File: src/rtl/alu_pkg.sv
// Shared opcode encoding and FSM state type for the multicycle ALU.
package alu_pkg;

  localparam logic [2:0] OP_ADD    = 3'b000;
  localparam logic [2:0] OP_SUB    = 3'b001;
  localparam logic [2:0] OP_MUL    = 3'b010;
  localparam logic [2:0] OP_DIVMOD = 3'b011;
  localparam logic [2:0] OP_AND    = 3'b100;
  localparam logic [2:0] OP_OR     = 3'b101;
  localparam logic [2:0] OP_XOR    = 3'b110;
  localparam logic [2:0] OP_NONE   = 3'b111;

  typedef enum logic [1:0] {
    IDLE = 2'd0,
    MUL  = 2'd1,
    DIV  = 2'd2
  } state_e;

endpackage

File: src/rtl/alu_iter_step.sv
// One iteration of shift-add multiply or restoring divide on a shared 2*WIDTH accumulator.
// mul: acc = {partial product high, remaining multiplier bits}
// div: acc = {partial remainder, dividend bits shifting into quotient}
module alu_iter_step #(
  parameter int unsigned WIDTH = 16
) (
  input  logic               div_mode_i,
  input  logic [2*WIDTH-1:0] acc_i,
  input  logic [WIDTH-1:0]   opnd_i,
  output logic [2*WIDTH-1:0] acc_o
);

  logic [WIDTH:0] sum;
  logic [WIDTH:0] trial;
  logic [WIDTH:0] diff;

  // Select the next accumulator value for the active mode
  always_comb begin
    sum   = {1'b0, acc_i[2*WIDTH-1:WIDTH]} + (acc_i[0] ? {1'b0, opnd_i} : '0);
    trial = {acc_i[2*WIDTH-1:WIDTH], acc_i[WIDTH-1]};
    diff  = trial - {1'b0, opnd_i};
    if (div_mode_i) begin
      // Remainder stays below the divisor, so trial fits in WIDTH+1 bits and diff's MSB is the sign
      if (!diff[WIDTH]) begin
        acc_o = {diff[WIDTH-1:0], acc_i[WIDTH-2:0], 1'b1};
      end else begin
        acc_o = {trial[WIDTH-1:0], acc_i[WIDTH-2:0], 1'b0};
      end
    end else begin
      acc_o = {sum, acc_i[WIDTH-1:1]};
    end
  end

endmodule

File: src/rtl/alu_multicycle.sv
// Clocked ALU: single-cycle logic/arith ops, iterative unsigned mul and divmod.
module alu_multicycle
  import alu_pkg::*;
#(
  parameter int unsigned WIDTH = 16
) (
  input  logic             clk,
  input  logic             rst,
  input  logic             start,
  input  logic [WIDTH-1:0] A,
  input  logic [WIDTH-1:0] B,
  input  logic [2:0]       CTRL,
  output logic             busy,
  output logic             done,
  output logic [WIDTH-1:0] result,
  output logic [WIDTH-1:0] overflow,
  output logic             zero,
  output logic             div_by_zero
);

  localparam int unsigned CW = $clog2(WIDTH) + 1;
  localparam int unsigned AW = 2 * WIDTH;

  state_e           state_q, state_d;
  logic [CW-1:0]    cnt_q, cnt_d;
  logic [WIDTH-1:0] opnd_q, opnd_d;
  logic [AW-1:0]    acc_q, acc_d;
  logic [AW-1:0]    acc_nxt;
  logic             busy_q, busy_d;
  logic             done_q, done_d;
  logic [WIDTH-1:0] res_q, res_d;
  logic [WIDTH-1:0] ovf_q, ovf_d;
  logic             zero_q, zero_d;
  logic             dbz_q, dbz_d;

  logic [WIDTH:0]   add_w;
  logic [WIDTH:0]   sub_w;
  logic [WIDTH-1:0] sc_res;
  logic [WIDTH-1:0] sc_ovf;

  alu_iter_step #(.WIDTH(WIDTH)) u_step (
    .div_mode_i (state_q == DIV),
    .acc_i      (acc_q),
    .opnd_i     (opnd_q),
    .acc_o      (acc_nxt)
  );

  // Single-cycle op results; sub_w MSB is the unsigned borrow
  always_comb begin
    add_w  = {1'b0, A} + {1'b0, B};
    sub_w  = {1'b0, A} - {1'b0, B};
    sc_res = '0;
    sc_ovf = '0;
    case (CTRL)
      OP_ADD: begin
        sc_res = add_w[WIDTH-1:0];
        sc_ovf = WIDTH'(add_w[WIDTH]);
      end
      OP_SUB: begin
        sc_res = sub_w[WIDTH-1:0];
        sc_ovf = WIDTH'(sub_w[WIDTH]);
      end
      OP_AND:  sc_res = A & B;
      OP_OR:   sc_res = A | B;
      OP_XOR:  sc_res = A ^ B;
      default: sc_res = '0;
    endcase
  end

  // Next-state and output-register logic
  always_comb begin
    state_d = state_q;
    cnt_d   = cnt_q;
    opnd_d  = opnd_q;
    acc_d   = acc_q;
    busy_d  = busy_q;
    done_d  = 1'b0;
    res_d   = res_q;
    ovf_d   = ovf_q;
    zero_d  = zero_q;
    dbz_d   = dbz_q;
    case (state_q)
      IDLE: begin
        if (start) begin
          if (CTRL == OP_MUL) begin
            state_d = MUL;
            cnt_d   = CW'(WIDTH - 1);
            opnd_d  = A;
            acc_d   = {{WIDTH{1'b0}}, B};
            busy_d  = 1'b1;
          end else if (CTRL == OP_DIVMOD && B != '0) begin
            state_d = DIV;
            cnt_d   = CW'(WIDTH - 1);
            opnd_d  = B;
            acc_d   = {{WIDTH{1'b0}}, A};
            busy_d  = 1'b1;
          end else if (CTRL == OP_DIVMOD) begin
            res_d  = '1;
            ovf_d  = A;
            zero_d = 1'b0;
            dbz_d  = 1'b1;
            done_d = 1'b1;
          end else begin
            res_d  = sc_res;
            ovf_d  = sc_ovf;
            zero_d = (sc_res == '0);
            dbz_d  = 1'b0;
            done_d = 1'b1;
          end
        end
      end
      MUL, DIV: begin
        acc_d = acc_nxt;
        if (cnt_q == '0) begin
          // Both modes leave the primary result in the low half, secondary in the high half
          state_d = IDLE;
          busy_d  = 1'b0;
          done_d  = 1'b1;
          res_d   = acc_nxt[WIDTH-1:0];
          ovf_d   = acc_nxt[AW-1:WIDTH];
          zero_d  = (acc_nxt[WIDTH-1:0] == '0);
          dbz_d   = 1'b0;
        end else begin
          cnt_d = cnt_q - CW'(1);
        end
      end
      default: begin
        state_d = IDLE;
        busy_d  = 1'b0;
      end
    endcase
  end

  // State and output registers
  always_ff @(posedge clk or posedge rst) begin
    if (rst) begin
      state_q <= IDLE;
      cnt_q   <= '0;
      opnd_q  <= '0;
      acc_q   <= '0;
      busy_q  <= 1'b0;
      done_q  <= 1'b0;
      res_q   <= '0;
      ovf_q   <= '0;
      zero_q  <= 1'b0;
      dbz_q   <= 1'b0;
    end else begin
      state_q <= state_d;
      cnt_q   <= cnt_d;
      opnd_q  <= opnd_d;
      acc_q   <= acc_d;
      busy_q  <= busy_d;
      done_q  <= done_d;
      res_q   <= res_d;
      ovf_q   <= ovf_d;
      zero_q  <= zero_d;
      dbz_q   <= dbz_d;
    end
  end

  assign busy        = busy_q;
  assign done        = done_q;
  assign result      = res_q;
  assign overflow    = ovf_q;
  assign zero        = zero_q;
  assign div_by_zero = dbz_q;

endmodule

File: config.mk
export PLATFORM = asap7
export DESIGN_NAME = alu_multicycle
export DESIGN_NICKNAME = d
export VERILOG_FILES = /design/src/rtl/alu_pkg.sv /design/src/rtl/alu_iter_step.sv /design/src/rtl/alu_multicycle.sv
export SDC_FILE = /design/constraint.sdc
export NUM_CORES = 1
export LEC_CHECK = 0
export ABC_CLOCK_PERIOD_IN_PS = 940
export BUFFER_PORTS_ARGS = -buffer_cell BUFx2_ASAP7_75t_R
export CORE_UTILIZATION = 58
export CORNER = BC
export CTS_CLUSTER_SIZE = 20
export DETAILED_ROUTE_END_ITERATION = 8
export GPL_ROUTABILITY_DRIVEN = 0
export PLACE_DENSITY = 0.76
export SLEW_MARGIN = 20
export SYNTH_ARGS = -nofsm -noshare
export SYNTH_HDL_FRONTEND = slang
export SYNTH_SLANG_ARGS = --single-unit
File: constraint.sdc
# times in ps, capacitances in fF
create_clock -name clk -period 940 [get_ports clk]
set_input_delay 94 -clock clk [delete_from_list [all_inputs] [get_ports clk]]
set_output_delay 94 -clock clk [all_outputs]
set_load 3 [all_outputs]
---- Word-level counts from Yosys, hierarchy flattened ----
Index checks and enable logic that the tools add are counted.
Widths: inputs -> output; s select.
storage, ports and cells
  register bits after elaboration ......... 91
  input bits .............................. 38
  output and inout bits ................... 36
  logic and storage cells ................. 101
cells by class
  $add $sub $neg .......................... 5
  equal/unequal tests ..................... 14
  muxes and demuxes ....................... 54
  bitwise gates (word level) .............. 3
  reductions and logical operators ........ 15
operator list
  operator            count
  $mux 16             13
  $mux 32             5
  $pmux 16 s5         1
  $pmux 16 s2         2
  $pmux 32 s2         1
  $logic_not 16->1    2
  $mux 5              4
  $add 16x16->17      1
  $add 16x17->17      1
  $mux 1              17
  $sub 16x16->17      1
  $sub 17x16->17      1
  $and 16x16->16      1
  $or 16x16->16       1
  $reduce_bool 16->1  1
  $xor 16x16->16      1
  $ne 2x2->1 const B  5
  $pmux 1 s2          5
  $pmux 5 s2          1
  $eq 3x3->1 const B  3
  $reduce_and 3->1    3
  $mux 2              4
  $eq 3x2->1 const B  2
  $logic_not 5->1     1
  13 further kinds    14

---- Longest topological paths before layout ----
Gate-level depths: netlist of the first run.
  word-level depth ........................ 8
  gate-level depth with buffers ........... 17
  depth with buffers taken out ............ 17

---- Hierarchy ----
Synthesis of the first run repeated with hierarchy kept, for this count alone.
second synthesis, totals
  cell total of the unflattened synthesis .. 1385
  area total of the unflattened synthesis .. 164.944 um^2
modules (own cells, without submodules)
  module          times used  cells an instance  area an instance (um^2)  sequential area each (um^2)
  alu_multicycle  1           901                113.053                  34.496
  alu_iter_step   1           484                51.890                   0.000

---- Worst setup path after synthesis of the first run ----
OpenSTA, ideal clock, no wires.
  path kind ............................... input port to flip-flop
  from .................................... input A[0]
  to ...................................... register zero_q (netlist: zero)
  setup time .............................. 14.8 ps
  data arrival time ....................... 381.6 ps
  required time ........................... 925.2 ps
  setup slack ............................. 543.6 ps
  stages on the path ...................... 13
  buffers on the path ..................... 1
  cells stage by stage .................... BUFx2 AND2x2 FAx1 OA211x2 OR4x1 NAND2x1 AO21x1 XOR2x2 AO221x1 NOR3x1 AND5x1 AND5x1 AO221x2
on the way
  longest elaborated chain between the ends .. 8
  elaborated cells between the ends (all ways) .. 12
  classes of those cells .................. 2 x add/sub; 6 x mux; 3 x bitwise; 1 x reduce/logical
ends and longest elaborated chain
  what                                    RTL line               RTL
  start: declaration                      alu_multicycle.sv:10   input logic [WIDTH-1:0] A,
  $sub 16x16->17 (tied with other cells)  alu_multicycle.sv:51   sub_w = {1'b0, A} - {1'b0, B};
  $pmux 16 s5 *                           alu_multicycle.sv:54   case (CTRL)
  $logic_not 16->1 *                      alu_multicycle.sv:106  zero_d = (sc_res == '0);
  $mux 1 *                                alu_multicycle.sv:97   end else if (CTRL == OP_DIVMOD) begin
  $mux 1 *                                alu_multicycle.sv:91   end else if (CTRL == OP_DIVMOD && B != '0) begin
  $mux 1 *                                alu_multicycle.sv:85   if (CTRL == OP_MUL) begin
  $mux 1 *                                alu_multicycle.sv:84   if (start) begin
  $pmux 1 s2 *                            alu_multicycle.sv:82   case (state_q)
  end signal: assignment                  alu_multicycle.sv:156  zero_q <= zero_d;
  end: declaration                        alu_multicycle.sv:33   logic zero_q, zero_d;
Mark *: on every way between the ends. The rest lies on a longest branch, timed or not. The select of a mux whose other input is x is not followed.
A chain may end at the register's enable or synchronous reset.

---- Final worst setup path of the first run ----
  from .................................... register state_q[1]
  to ...................................... register zero_q (netlist: zero)
on the way
  longest elaborated chain between the ends .. 5
  elaborated cells between the ends (all ways) .. 14
  classes of those cells .................. 6 x eq/ne; 3 x mux; 5 x reduce/logical
ends and longest elaborated chain
  what                      RTL line                                    RTL
  start: declaration        alu_multicycle.sv:24                        state_e state_q, state_d;
  start signal: assignment  alu_multicycle.sv:148                       state_q <= state_d;
  $eq 2x2->1                alu_multicycle.sv:42, alu_multicycle.sv:82
  $mux 32                   alu_iter_step.sv:22                         if (div_mode_i) begin
  $logic_not 16->1          alu_multicycle.sv:121                       zero_d = (acc_nxt[WIDTH-1:0] == '0);
  $mux 1                    alu_multicycle.sv:114                       if (cnt_q == '0) begin
  $pmux 1 s2                alu_multicycle.sv:82
Several ways; a longest one is shown, not always the timed one. The select of a mux whose other input is x is not followed.

==> results of run 1 <==
cells in the final DEF (no fill, tap or decap), types with 6 or more instances in the layout:
cell / n
AOI21x1_ASAP7_75t_R: 35
AO32x1_ASAP7_75t_R: 27
AO221x1_ASAP7_75t_R: 11
NAND2x1_ASAP7_75t_R: 63
AO21x1_ASAP7_75t_R: 121
AOI22x1_ASAP7_75t_R: 9
OA211x2_ASAP7_75t_R: 29
AND2x2_ASAP7_75t_R: 73
AND4x1_ASAP7_75t_R: 15
TIEHIx1_ASAP7_75t_R: 91
OA22x2_ASAP7_75t_R: 16
AND5x1_ASAP7_75t_R: 8
OAI21x1_ASAP7_75t_R: 26
OR2x2_ASAP7_75t_R: 24
AO22x1_ASAP7_75t_R: 23
XNOR2x2_ASAP7_75t_R: 70
XOR2x2_ASAP7_75t_R: 24
AND3x1_ASAP7_75t_R: 40
OR4x1_ASAP7_75t_R: 12
BUFx2_ASAP7_75t_R: 73
BUFx4_ASAP7_75t_R: 9
DFFASRHQNx1_ASAP7_75t_R: 91
OA21x2_ASAP7_75t_R: 75
OR3x1_ASAP7_75t_R: 29
MAJx2_ASAP7_75t_R: 54
INVx1_ASAP7_75t_R: 110
NOR2x1_ASAP7_75t_R: 32
FAx1_ASAP7_75t_R: 6
kinds of logic (layout without fill, tap and decap cells):
kind of cell / count (synthesis) / count (layout) / share of synthesized area (%)
other: 1 / 91 / 0.03054
buffers and inverters: 220 / 207 / 9.243
and+or+nand+nor: 305 / 305 / 19.45
adders and majority gates: 60 / 60 / 5.802
DFF: 91 / 91 / 24.08
xor gates and xnor gates: 96 / 96 / 10.77
AOI/OAI and AO/OA: 392 / 392 / 30.62
sequential cells by signal (all words and copies together), names as in the netlist, 2 cells and up:
signal    count
acc_q        32
opnd_q       16
overflow     16
result       16
cnt_q         5
state_q       2
worst min path at each step:
stage,start,endpoint,slack (ps),cells after the start
floorplan,result[2],result[2],37,1
global placement,result[15],result[15],38,1
detailed placement,result[2],result[2],39,1
CTS,result[2],result[2],39,1
global route,overflow[15],overflow[15],40,1
finish,result[15],result[15],39,1
layer usage:
metal	global-route usage, %	wire, um	vias up
M3	29.84	1938	932
M5	2.111	69	4
M1	-	-	4099
M2	31.86	1212	6346
M4	2.953	471	92
M7	0	1	-
M6	0	0	2
power groups by stage:
stage	registers, mW	logic [mW]	clock network (mW)
2_1_floorplan	0.314	1.08	0
6_report	0.370	1.13	0.0952
3_3_place_gp	0.373	1.11	0
3_5_place_dp	0.374	1.12	0
5_1_grt	0.376	1.16	0.0982
4_1_cts	0.369	1.12	0.0944
worst max-delay path: cells and delay by family (launching register included):
family                 cells  cell delay [ps]
AND/OR/NAND/NOR            6              244
buffers and inverters      2               66
flip-flops                 1               62
AO/OA/AOI/OAI              2               35
through the flow:
step / util (%) / worst slack (ps)
2_1_floorplan: - / 543.6
3_3_place_gp: 61.40 / 489.7
3_5_place_dp: 61.40 / 486.2
4_1_cts: 62.31 / 519.1
5_1_grt: 62.31 / 504.5
6_report: 62.31 / 511.8
final cells by class:
type | instances | area (um^2)
multi-input cells | 853 | 95.46
fillers | 1380 | 90.83
flip-flops and latches | 91 | 34.50
repair buffers | 77 | 5.672
inverters | 114 | 5.059
tie cells | 91 | 3.980
well taps | 114 | 3.324
clock buffers | 10 | 1.094
clock inverters | 6 | 1.094
==> impl_metrics.prom, run 1 <==
# TYPE chip_impl_metric gauge
chip_impl_info{name="tritoncts_clock_tree",value="done"} 1
chip_impl_metric{name="clock_sinks",unit=""} 91
chip_impl_metric{name="globalRouteTotalUtil",unit="%"} 13.81
chip_impl_metric{name="maxCapViolCount",unit=""} 0
chip_impl_metric{name="first_global_vias",unit=""} 9817
chip_impl_metric{name="fmaxAchievable",unit="MHz"} 2335
chip_impl_metric{name="clk_latency",unit="ps"} 53
chip_impl_metric{name="floorplan.initialDensity",unit="%"} 59.43
chip_impl_info{name="timing.critical_path.from",value="state_q[1]"} 1
chip_impl_metric{name="dp.cells",unit=""} 1340
chip_impl_metric{name="totalNegativeSetupSlack",unit="ps"} 0
chip_impl_info{name="worstSetupPathType",value="reg -> reg"} 1
chip_impl_metric{name="setup_viol",unit=""} 0
chip_impl_metric{name="cts_resized",unit=""} 0
chip_impl_metric{name="synth_area",unit="um^2"} 143.2
chip_impl_metric{name="core_area",unit="um^2"} 241.0
chip_impl_info{name="crit_path_cell_trace",value="INVx1 > NAND2x1 > AND2x2 > OAI21x1 > INVx2 > AND4x1 > AND4x1 > AND5x1 > AND5x1 > AO221x2"} 1
chip_impl_metric{name="grt_pass1_wl",unit="um"} 5539
chip_impl_metric{name="leakage",unit="nW"} 86.81
chip_impl_metric{name="synthArstFlopShare",unit="%"} 100.0
chip_impl_metric{name="area_share_of_the_leading_cell_type_in_the_synthesized_netlist",unit="%"} 24.08
chip_impl_info{name="cts.root.buffer_cell",value="BUFx4_ASAP7_75t_R"} 1
chip_impl_metric{name="internal_power",unit="uW"} 882.7
chip_impl_metric{name="cp_data_arrival_time",unit="ps"} 468
chip_impl_metric{name="cts_post_setup_buffers_inserted",unit=""} 0
chip_impl_metric{name="fin_skew",unit="ps"} 5.151
chip_impl_metric{name="power.density_cell_area",unit="mW/mm^2"} 10610
chip_impl_metric{name="place_hpwl",unit="um"} 2809
chip_impl_metric{name="clk_pin_slew_worst_paths",unit="ps"} 23
chip_impl_metric{name="post_route_cells_drive_above_1_share",unit="%"} 37.92
chip_impl_metric{name="synth_cell_types",unit=""} 45
chip_impl_metric{name="per_cell_via_count_in_the_routed_design",unit=""} 8.462
chip_impl_info{name="postSynth.topFlopCell",value="DFFASRHQNx1_ASAP7_75t_R"} 1
chip_impl_metric{name="ys.warnings.count",unit=""} 1
chip_impl_metric{name="firstDrtPassIters",unit=""} 4
chip_impl_metric{name="critPathRequiredTime",unit="ps"} 980
chip_impl_metric{name="finalNonFillerCells",unit=""} 1356
chip_impl_info{name="rr_endpoint",value="zero"} 1
chip_impl_metric{name="ff2ff_path_depth",unit=""} 10
chip_impl_metric{name="drt-total-wl",unit="um"} 3695
chip_impl_metric{name="detail-route-antenna-nets",unit=""} 0
chip_impl_info{name="ranking_of_synthesized_cells_by_area",value="DFFASRHQNx1_ASAP7_75t_R (24%), XNOR2x2_ASAP7_75t_R (7.8%), AO21x1_ASAP7_75t_R (7.4%)"} 1
chip_impl_metric{name="pin_count_of_the_biggest_net_entering_global_routing",unit=""} 60
chip_impl_info{name="rr_startpoint",value="state_q[1]"} 1
chip_impl_metric{name="rows",unit=""} 57
chip_impl_metric{name="grt.overflow.total",unit=""} 0
chip_impl_metric{name="drc_errors",unit=""} 0
chip_impl_metric{name="vdd_drop_max",unit="mV"} 4.877
chip_impl_metric{name="die-area",unit="um^2"} 313.8
chip_impl_info{name="rsz_0062_raised_after_global_routing",value="no"} 1
chip_impl_metric{name="finalNetCount",unit=""} 1281
chip_impl_metric{name="cts.htree.levels",unit=""} 3
chip_impl_metric{name="clock_power_share",unit="%"} 6.0
chip_impl_metric{name="initialDrtViolationCount",unit=""} 308
chip_impl_metric{name="num_antenna_cells",unit=""} 0
chip_impl_metric{name="numCtsBuffers",unit=""} 9
chip_impl_metric{name="max_stage_delay",unit="ps"} 81
chip_impl_metric{name="io-pin-count",unit=""} 74
chip_impl_metric{name="cts_hold_buf",unit=""} 0
chip_impl_metric{name="avgRoutedWirePerCell",unit="um"} 2.725
chip_impl_metric{name="cts-root-to-sink-buffers",unit=""} 2
chip_impl_metric{name="layout_min_cycle_time",unit="ps"} 428.2
chip_impl_metric{name="die-height",unit="um"} 17.71
chip_impl_metric{name="io_buffer_count",unit=""} 73
chip_impl_metric{name="power.net_switching",unit="uW"} 709.8
chip_impl_metric{name="die_width",unit="um"} 17.71
chip_impl_metric{name="power.sequential.fraction",unit="%"} 23.3
chip_impl_metric{name="timing.critical_path.fanout_max",unit=""} 32
chip_impl_metric{name="relSlewSlack",unit="%"} 22.84
chip_impl_metric{name="synth.ff_latch_count",unit=""} 91
chip_impl_info{name="holdCritPathClass",value="reg -> reg"} 1
chip_impl_metric{name="final.hold.worst_slack",unit="ps"} 39.01
chip_impl_metric{name="syn_area_per_cell",unit="um^2"} 0.1229
chip_impl_info{name="synthMostInstantiatedCell",value="AO21x1_ASAP7_75t_R"} 1
chip_impl_info{name="yosys.area.top_type",value="DFFASRHQNx1_ASAP7_75t_R"} 1
chip_impl_metric{name="area_growth_syn_to_layout",unit="%"} 4.845
chip_impl_metric{name="slew_violations",unit=""} 0
chip_impl_metric{name="tightestPinTransition",unit="ps"} 246.9
chip_impl_info{name="critical_path_end",value="zero"} 1
chip_impl_info{name="outcome",value="finished clean"} 1
chip_impl_metric{name="finish.instance_area",unit="um^2"} 150.2
chip_impl_metric{name="switching_share",unit="%"} 44.57
chip_impl_metric{name="final.period_utilization",unit="%"} 45.56
chip_impl_metric{name="synth_cells",unit=""} 1165
chip_impl_info{name="type_of_destination_of_the_critical_path",value="flop"} 1
chip_impl_metric{name="comb_power_share",unit="%"} 70.8
chip_impl_info{name="critical_path.slowest_cell",value="NAND2x1_ASAP7_75t_R"} 1
chip_impl_metric{name="final_hold_violation_count",unit=""} 0
chip_impl_metric{name="dr_vias",unit=""} 11480
chip_impl_metric{name="worst-r2r-setup-slack",unit="ps"} 512
chip_impl_info{name="setup.worst_path.start_class",value="flop"} 1
chip_impl_info{name="post_synth_most_frequent_cells",value="AO21x1_ASAP7_75t_R (121), INVx1_ASAP7_75t_R (111), BUFx2_ASAP7_75t_R (92), DFFASRHQNx1_ASAP7_75t_R (91), OA21x2_ASAP7_75t_R (75)"} 1
chip_impl_metric{name="synth-seq-area-share",unit="%"} 24.08
chip_impl_metric{name="total_power",unit="mW"} 1.593
chip_impl_metric{name="postPlaceCellArea",unit="um^2"} 148.0
No activity file was read; power rests on OpenSTA's default activity.
==> run 2: changes to the inputs <==
ABC_AREA = 1   (was unset)
ABC_CLOCK_PERIOD_IN_PS = 450   (was 940)
clock period = 450 ps   (was 940 ps; I/O delays follow)
==> impl_metrics.prom, run 2 <==
# TYPE chip_impl_metric gauge
chip_impl_info{name="outcome",value="finished clean"} 1
chip_impl_metric{name="floorplan.initialDensity",unit="%"} 58.78
chip_impl_info{name="post_synth_most_frequent_cells",value="INVx1_ASAP7_75t_R (200), AO21x1_ASAP7_75t_R (164), NAND2x1_ASAP7_75t_R (152), NOR2x1_ASAP7_75t_R (120), OAI21x1_ASAP7_75t_R (99)"} 1
chip_impl_info{name="cp_top_family",value="compound AO/OA/AOI/OAI gates"} 1
chip_impl_metric{name="core_area",unit="um^2"} 255.5
chip_impl_metric{name="comb_power_share",unit="%"} 74.0
chip_impl_info{name="synth_comb_area_leader",value="compound AO/OA/AOI/OAI gates"} 1
chip_impl_info{name="ranking_of_synthesized_cells_by_area",value="DFFASRHQNx1_ASAP7_75t_R (23%), AO21x1_ASAP7_75t_R (9.6%), NAND2x1_ASAP7_75t_R (8.9%)"} 1
chip_impl_info{name="yosys.area.top_type",value="DFFASRHQNx1_ASAP7_75t_R"} 1
chip_impl_metric{name="firstDrtPassIters",unit=""} 4
chip_impl_metric{name="clk_latency",unit="ps"} 51
chip_impl_metric{name="synth_cell_types",unit=""} 42
chip_impl_metric{name="num_antenna_cells",unit=""} 0
chip_impl_info{name="rsz_0062_raised_after_global_routing",value="no"} 1
chip_impl_metric{name="relSlewSlack",unit="%"} 29.84
chip_impl_metric{name="initialDrtViolationCount",unit=""} 260
chip_impl_metric{name="cp_data_arrival_time",unit="ps"} 387
chip_impl_metric{name="cts-root-to-sink-buffers",unit=""} 2
chip_impl_metric{name="fin_skew",unit="ps"} 5.893
chip_impl_metric{name="grt_pass1_wl",unit="um"} 5608
chip_impl_metric{name="clock_sinks",unit=""} 91
chip_impl_info{name="worstSetupPathType",value="reg -> reg"} 1
chip_impl_metric{name="timing.critical_path.fanout_max",unit=""} 19
chip_impl_metric{name="total_power",unit="mW"} 3.402
chip_impl_metric{name="worst-r2r-setup-slack",unit="ps"} 98
chip_impl_metric{name="drc_errors",unit=""} 0
chip_impl_metric{name="internal_power",unit="mW"} 1.678
chip_impl_metric{name="totalNegativeSetupSlack",unit="ps"} 0
chip_impl_metric{name="pin_count_of_the_biggest_net_entering_global_routing",unit=""} 63
chip_impl_metric{name="cts_hold_buf",unit=""} 0
chip_impl_metric{name="die-height",unit="um"} 18.09
chip_impl_info{name="holdCritPathClass",value="in -> reg"} 1
chip_impl_metric{name="slew_violations",unit=""} 0
chip_impl_metric{name="clock_power_share",unit="%"} 5.7
chip_impl_metric{name="synth_adder_area_share",unit="%"} 1.340
chip_impl_info{name="synthMostInstantiatedCell",value="INVx1_ASAP7_75t_R"} 1
chip_impl_info{name="rr_startpoint",value="acc_q[15]"} 1
chip_impl_info{name="critical_path.slowest_cell",value="XOR2x2_ASAP7_75t_R"} 1
chip_impl_metric{name="globalRouteTotalUtil",unit="%"} 13.39
chip_impl_metric{name="syn_area_per_cell",unit="um^2"} 0.1123
chip_impl_metric{name="per_cell_via_count_in_the_routed_design",unit=""} 7.585
chip_impl_metric{name="critPathRequiredTime",unit="ps"} 485
chip_impl_metric{name="grt.overflow.total",unit=""} 0
chip_impl_metric{name="clk_pin_slew_worst_paths",unit="ps"} 25
chip_impl_metric{name="leakage",unit="nW"} 89.14
chip_impl_metric{name="synth_area",unit="um^2"} 150.2
chip_impl_metric{name="detail-route-antenna-nets",unit=""} 0
chip_impl_metric{name="cts_resized",unit=""} 0
chip_impl_info{name="largest_register",value="acc_q"} 1
chip_impl_metric{name="synth.ff_latch_count",unit=""} 91
chip_impl_metric{name="synthArstFlopShare",unit="%"} 100.0
chip_impl_metric{name="rows",unit=""} 59
chip_impl_metric{name="post_route_cells_drive_above_1_share",unit="%"} 21.02
chip_impl_metric{name="ff2ff_path_depth",unit=""} 15
chip_impl_metric{name="largest_register_ff_count",unit=""} 32
chip_impl_metric{name="hold_path_depth",unit=""} 3
chip_impl_info{name="hold_path.startpoint",value="A[12]"} 1
chip_impl_info{name="crit_path_cell_trace",value="INVx1 > NOR2x1 > FAx1 > INVx2 > AO21x1 > AO21x2 > OAI21x1 > AOI21x1 > NOR2x1 > AOI21x1 > XOR2x2 > NOR2x1 > OAI21x1 > NAND2x1 > AOI22x1"} 1
chip_impl_info{name="timing.critical_path.from",value="acc_q[15]"} 1
chip_impl_metric{name="final.period_utilization",unit="%"} 78.25
chip_impl_metric{name="first_global_vias",unit=""} 10970
chip_impl_metric{name="layout_min_cycle_time",unit="ps"} 352.1
chip_impl_metric{name="finalNetCount",unit=""} 1509
chip_impl_info{name="rr_endpoint",value="overflow[8]"} 1
chip_impl_metric{name="cts_post_setup_buffers_inserted",unit=""} 0
chip_impl_metric{name="setup_viol",unit=""} 0
chip_impl_metric{name="numCtsBuffers",unit=""} 9
chip_impl_info{name="postSynth.topFlopCell",value="DFFASRHQNx1_ASAP7_75t_R"} 1
chip_impl_metric{name="synth_compound_area_share",unit="%"} 31.73
chip_impl_info{name="final_common_cell",value="INVx1_ASAP7_75t_R"} 1
chip_impl_metric{name="place_hpwl",unit="um"} 2949
chip_impl_metric{name="cts.htree.levels",unit=""} 3
chip_impl_metric{name="synth_cells",unit=""} 1337
chip_impl_metric{name="fmaxAchievable",unit="MHz"} 2840
chip_impl_metric{name="io_buffer_count",unit=""} 73
chip_impl_info{name="type_of_destination_of_the_critical_path",value="flop"} 1
chip_impl_metric{name="power.sequential.fraction",unit="%"} 20.3
chip_impl_metric{name="ys.warnings.count",unit=""} 1
chip_impl_metric{name="tightestPinTransition",unit="ps"} 224.5
chip_impl_info{name="layout.cells.most_common_list",value="INVx1_ASAP7_75t_R (199), AO21x1_ASAP7_75t_R (164), NAND2x1_ASAP7_75t_R (152), NOR2x1_ASAP7_75t_R (120), OAI21x1_ASAP7_75t_R (99)"} 1
chip_impl_metric{name="dr_vias",unit=""} 12050
chip_impl_metric{name="synth_xor_area_share",unit="%"} 6.621
chip_impl_metric{name="max_stage_delay",unit="ps"} 54
chip_impl_metric{name="area_growth_syn_to_layout",unit="%"} 7.388
chip_impl_metric{name="avgRoutedWirePerCell",unit="um"} 2.274
chip_impl_info{name="hold_end",value="overflow[12]"} 1
chip_impl_metric{name="io-pin-count",unit=""} 74
chip_impl_metric{name="maxCapViolCount",unit=""} 0
chip_impl_metric{name="die-area",unit="um^2"} 327.3
chip_impl_metric{name="power.density_cell_area",unit="mW/mm^2"} 21100
chip_impl_metric{name="power.net_switching",unit="mW"} 1.724
chip_impl_metric{name="synth-seq-area-share",unit="%"} 22.97
chip_impl_info{name="setup.worst_path.start_class",value="flop"} 1
chip_impl_metric{name="area_share_of_the_leading_cell_type_in_the_synthesized_netlist",unit="%"} 22.97
chip_impl_metric{name="timing.critical_path.buf_inv",unit=""} 2
chip_impl_metric{name="switching_share",unit="%"} 50.67
chip_impl_metric{name="drt-total-wl",unit="um"} 3611
chip_impl_info{name="cts.root.buffer_cell",value="BUFx4_ASAP7_75t_R"} 1
chip_impl_metric{name="final_hold_violation_count",unit=""} 0
chip_impl_metric{name="vdd_drop_max",unit="mV"} 11.91
chip_impl_metric{name="die_width",unit="um"} 18.09
chip_impl_metric{name="post_synth_and_or_nand_nor_area_fraction",unit="%"} 27.51
chip_impl_info{name="tritoncts_clock_tree",value="done"} 1
chip_impl_info{name="cpMostUsedCell",value="NOR2x1_ASAP7_75t_R"} 1
-- run 2: cell types whose count changed after synthesis, sizes merged, moves of 21 or more --
cell,before,now
AOI21,35,92
AND3,40,75
OA211,29,1
AO21,121,167
NAND2,63,153
NOR2,32,126
AO32,27,6
BUF,106,59
OA21,75,50
MAJ,54,6
OAI21,26,99
XNOR2,72,27
INV,114,215
OR3,29,5
-- run 2: cells by family (layout without fill, tap and decap cells) --
group	count (synthesis)	count (layout)
simple gates	449	449
fa+ha+maj	12	12
compound gates	448	448
xor+xnor	62	62
flops	91	91
buf+inv	274	317
other cells	1	91
-- run 2: power groups by stage --
stage	Combinational [mW]	Clock [mW]	Sequential [mW]
3_3_place_gp	2.48	0	0.697
2_1_floorplan	2.28	0	0.666
3_5_place_dp	2.50	0	0.698
5_1_grt	2.62	0.203	0.699
4_1_cts	2.51	0.194	0.688
6_report	2.52	0.194	0.690
-- run 2: cell type report --
class,count,area [um^2]
multi-input cells,971,100.9
tie cells,91,3.980
fillers,1492,94.22
repair buffers,86,6.517
clock buffers,10,1.094
flip-flops and latches,91,34.50
well taps,118,3.441
inverters,215,9.710
clock inverters,6,1.108
-- run 2: worst min-delay path: stages --
cell                 delay, ps
BUFx2_ASAP7_75t_R           17
AOI22x1_ASAP7_75t_R         10
OAI21x1_ASAP7_75t_R          6
-- run 2: how the worst max path moves through the flow --
stage | depth (start not counted) | to | slack (ps)
after floorplan | 15 | overflow[9] | 144
after global placement | 10 | cnt_q[0] | 81
after CTS | 15 | overflow[11] | 100
after detailed placement | 10 | cnt_q[0] | 76
final | 15 | overflow[8] | 98
after global routing | 15 | overflow[8] | 87
-- run 2: through the flow --
step	cell area, um^2	setup WS [ps]	hold slack, ps	utilization [%]	cells
2_1_floorplan	154.1	144.2	36.88	-	1427
5_1_grt	161.3	86.76	12.28	63.12	1588
3_5_place_dp	159.1	75.90	38.21	62.26	1572
4_1_cts	161.3	100.5	13.26	63.12	1588
6_report	161.3	97.89	13.96	63.12	1588
3_3_place_gp	159.1	81.03	37.83	62.26	1572
-- run 2: layer usage --
| layer | up-vias | global-route usage, % | wire length [um] |
|---|---|---|---|
| M3 | 823 | 30.42 | 1945 |
| M1 | 4517 | - | - |
| M2 | 6634 | 30.28 | 1193 |
| M7 | - | 0 | 0 |
| M5 | 0 | 1.694 | 57 |
| M6 | 0 | 0 | 0 |
| M4 | 71 | 2.035 | 414 |
==> run 3: changes to the inputs <==
ABC_CLOCK_PERIOD_IN_PS = 360   (was 450)
clock period = 360 ps   (was 450 ps; I/O delays follow)
==> impl_metrics.prom, run 3 (same netlist as run 2, synthesis figures left out) <==
# TYPE chip_impl_metric gauge
chip_impl_info{name="outcome",value="finished clean"} 1
chip_impl_metric{name="post_route_cells_drive_above_1_share",unit="%"} 21.39
chip_impl_metric{name="maxCapViolCount",unit=""} 0
chip_impl_metric{name="fmaxAchievable",unit="MHz"} 3005
chip_impl_info{name="tritoncts_clock_tree",value="done"} 1
chip_impl_metric{name="drc_errors",unit=""} 0
chip_impl_metric{name="cts.htree.levels",unit=""} 3
chip_impl_info{name="cts.root.buffer_cell",value="BUFx4_ASAP7_75t_R"} 1
chip_impl_info{name="worstSetupPathType",value="reg -> reg"} 1
chip_impl_metric{name="final.period_utilization",unit="%"} 92.43
chip_impl_metric{name="area_growth_syn_to_layout",unit="%"} 7.650
chip_impl_metric{name="cts-root-to-sink-buffers",unit=""} 2
chip_impl_metric{name="use_m4",unit="%"} 1.518
chip_impl_metric{name="slew_violations",unit=""} 0
chip_impl_metric{name="drt-total-wl",unit="um"} 3667
chip_impl_metric{name="sequential_cell_area",unit="um^2"} 34.50
chip_impl_metric{name="die_width",unit="um"} 18.09
chip_impl_info{name="final_common_cell",value="INVx1_ASAP7_75t_R"} 1
chip_impl_info{name="setup.worst_path.start_class",value="flop"} 1
chip_impl_metric{name="max_stage_delay",unit="ps"} 60
chip_impl_info{name="layout.cells.most_common_list",value="INVx1_ASAP7_75t_R (199), AO21x1_ASAP7_75t_R (164), NAND2x1_ASAP7_75t_R (152), NOR2x1_ASAP7_75t_R (120), OAI21x1_ASAP7_75t_R (99)"} 1
chip_impl_metric{name="finalNetCount",unit=""} 1516
chip_impl_metric{name="setup_viol",unit=""} 0
chip_impl_metric{name="sum_of_routed_wire_segments_on_m2",unit="um"} 1235
chip_impl_metric{name="grt.overflow.total",unit=""} 0
chip_impl_info{name="cpMostUsedCell",value="NOR2x1_ASAP7_75t_R"} 1
chip_impl_metric{name="dr_vias",unit=""} 11910
chip_impl_metric{name="relSlewSlack",unit="%"} 59.21
chip_impl_info{name="cp_top_family",value="simple AND/OR/NAND/NOR gates"} 1
chip_impl_metric{name="rows",unit=""} 59
chip_impl_metric{name="grt.m2_usage",unit="%"} 31.48
chip_impl_metric{name="detailroute.wirelength.m3",unit="um"} 1967
chip_impl_metric{name="cp_data_arrival_time",unit="ps"} 378
chip_impl_metric{name="initialDrtViolationCount",unit=""} 244
chip_impl_metric{name="globalRouteTotalUtil",unit="%"} 13.60
chip_impl_metric{name="firstDrtPassIters",unit=""} 6
chip_impl_metric{name="cts_post_setup_buffers_inserted",unit=""} 0
chip_impl_metric{name="tightestPinTransition",unit="ps"} 130.5
chip_impl_metric{name="vdd_drop_max",unit="mV"} 11.79
chip_impl_metric{name="clk_latency",unit="ps"} 51
chip_impl_metric{name="detail-route-antenna-nets",unit=""} 0
chip_impl_metric{name="io-pin-count",unit=""} 74
chip_impl_metric{name="grt_pass1_wl",unit="um"} 5656
chip_impl_metric{name="critPathRequiredTime",unit="ps"} 405
chip_impl_metric{name="routed-wl-m4",unit="um"} 374
chip_impl_info{name="grt-busiest-layer",value="M2"} 1
chip_impl_metric{name="final_hold_violation_count",unit=""} 0
chip_impl_info{name="rsz_0062_raised_after_global_routing",value="no"} 1
chip_impl_info{name="largest_register",value="acc_q"} 1
chip_impl_metric{name="floorplan.initialDensity",unit="%"} 58.78
chip_impl_metric{name="final.fill_count",unit=""} 1481
chip_impl_metric{name="totalNegativeSetupSlack",unit="ps"} 0
chip_impl_metric{name="per_cell_via_count_in_the_routed_design",unit=""} 7.469
chip_impl_metric{name="total_power",unit="mW"} 4.260
chip_impl_metric{name="timing.critical_path.buf_inv",unit=""} 2
chip_impl_metric{name="first_global_vias",unit=""} 10810
chip_impl_metric{name="place_hpwl",unit="um"} 2976
chip_impl_metric{name="pin_count_of_the_biggest_net_entering_global_routing",unit=""} 62
chip_impl_metric{name="die-area",unit="um^2"} 327.3
chip_impl_metric{name="clk_pin_slew_worst_paths",unit="ps"} 23
chip_impl_metric{name="multiInputGateArea",unit="um^2"} 100.9
chip_impl_info{name="crit_path_cell_trace",value="INVx1 > NOR2x1 > NOR2x2 > BUFx3 > NAND2x1 > NOR2x1 > AOI22x1 > OAI21x1"} 1
chip_impl_metric{name="io_buffer_count",unit=""} 73
chip_impl_metric{name="use_m3",unit="%"} 30.04
chip_impl_metric{name="fin_skew",unit="ps"} 3.938
chip_impl_metric{name="cts_resized",unit=""} 0
chip_impl_metric{name="cts_hold_buf",unit=""} 0
chip_impl_info{name="critical_path.slowest_cell",value="NAND2x1_ASAP7_75t_R"} 1
chip_impl_metric{name="num_antenna_cells",unit=""} 0
chip_impl_metric{name="clock_sinks",unit=""} 91
chip_impl_metric{name="largest_register_ff_count",unit=""} 32
chip_impl_info{name="holdCritPathClass",value="in -> async"} 1
chip_impl_metric{name="core_area",unit="um^2"} 255.5
chip_impl_metric{name="leakage",unit="nW"} 89.72
chip_impl_metric{name="numCtsBuffers",unit=""} 9
chip_impl_metric{name="avgRoutedWirePerCell",unit="um"} 2.299
chip_impl_info{name="type_of_destination_of_the_critical_path",value="flop"} 1
chip_impl_metric{name="timing.critical_path.fanout_max",unit=""} 31
chip_impl_metric{name="power.density_cell_area",unit="mW/mm^2"} 26350
chip_impl_metric{name="die-height",unit="um"} 18.09
chip_impl_metric{name="layout_min_cycle_time",unit="ps"} 332.7
[run 3: cell count changes in the layout (fill, tap and decap cells not counted), sizes merged]
cell     before  now
CKINVDC       2    1
INV         219  220
BUF          96  103
[run 3: power breakdown]
group	leakage (nW)	switching, mW	internal, mW
clock	1.27	0.151	0.0850
combinational	77.9	1.81	1.36
sequential	10.5	0.200	0.649
total	89.7	2.17	2.10
[run 3: through the flow]
step | worst slack [ps] | std cells | instance area, um^2 | hold slack (ps) | util [%]
final | 27.25 | 1595 | 161.7 | 0.1821 | 63.28
after global routing | 17.33 | 1595 | 161.7 | 0.9729 | 63.28
after CTS | 30.28 | 1595 | 161.7 | 3.776 | 63.28
after detailed placement | 35.29 | 1579 | 159.8 | 38.33 | 62.55
after global placement | 39.02 | 1579 | 159.8 | 37.98 | 62.55
after floorplan | 54.24 | 1427 | 154.1 | 36.88 | -
[run 3: metal layers]
metal,up-vias,part of all wire [%]
M3,731,54
M6,0,0
M4,71,10
M5,0,2.5
M2,6579,34
M1,4532,-
M7,-,0
[run 3: worst reg2reg max path: stages, from the launching register on]
cell,delay [ps]
DFFASRHQNx1_ASAP7_75t_R,58
INVx1_ASAP7_75t_R,16
NOR2x1_ASAP7_75t_R,20
NOR2x2_ASAP7_75t_R,27
BUFx3_ASAP7_75t_R,42
NAND2x1_ASAP7_75t_R,68
NOR2x1_ASAP7_75t_R,57
AOI22x1_ASAP7_75t_R,29
OAI21x1_ASAP7_75t_R,12
[run 3: area by class of cell]
class,instances,share of cell area [%]
Multi-Input combinational cell,971,62.43
Clock buffer,10,0.6764
Tie cell,91,2.462
Inverter,215,6.006
Sequential cell,91,21.34
Tap cell,118,2.128
Clock inverter,6,0.4780
Timing Repair Buffer,93,4.482
[run 3: worst paths after layout]
kind	startpoint	cells past startpoint	end	slack, ps
max	state_q[0]	8	overflow[7]	27
min	rst	2	acc_q[27]	0.2
max reg2reg	state_q[0]	8	overflow[7]	27
min reg2reg	result[7]	1	result[7]	38
max in group asynchronous	rst	3	overflow[1]	267
min in group clk	A[12]	3	overflow[12]	5
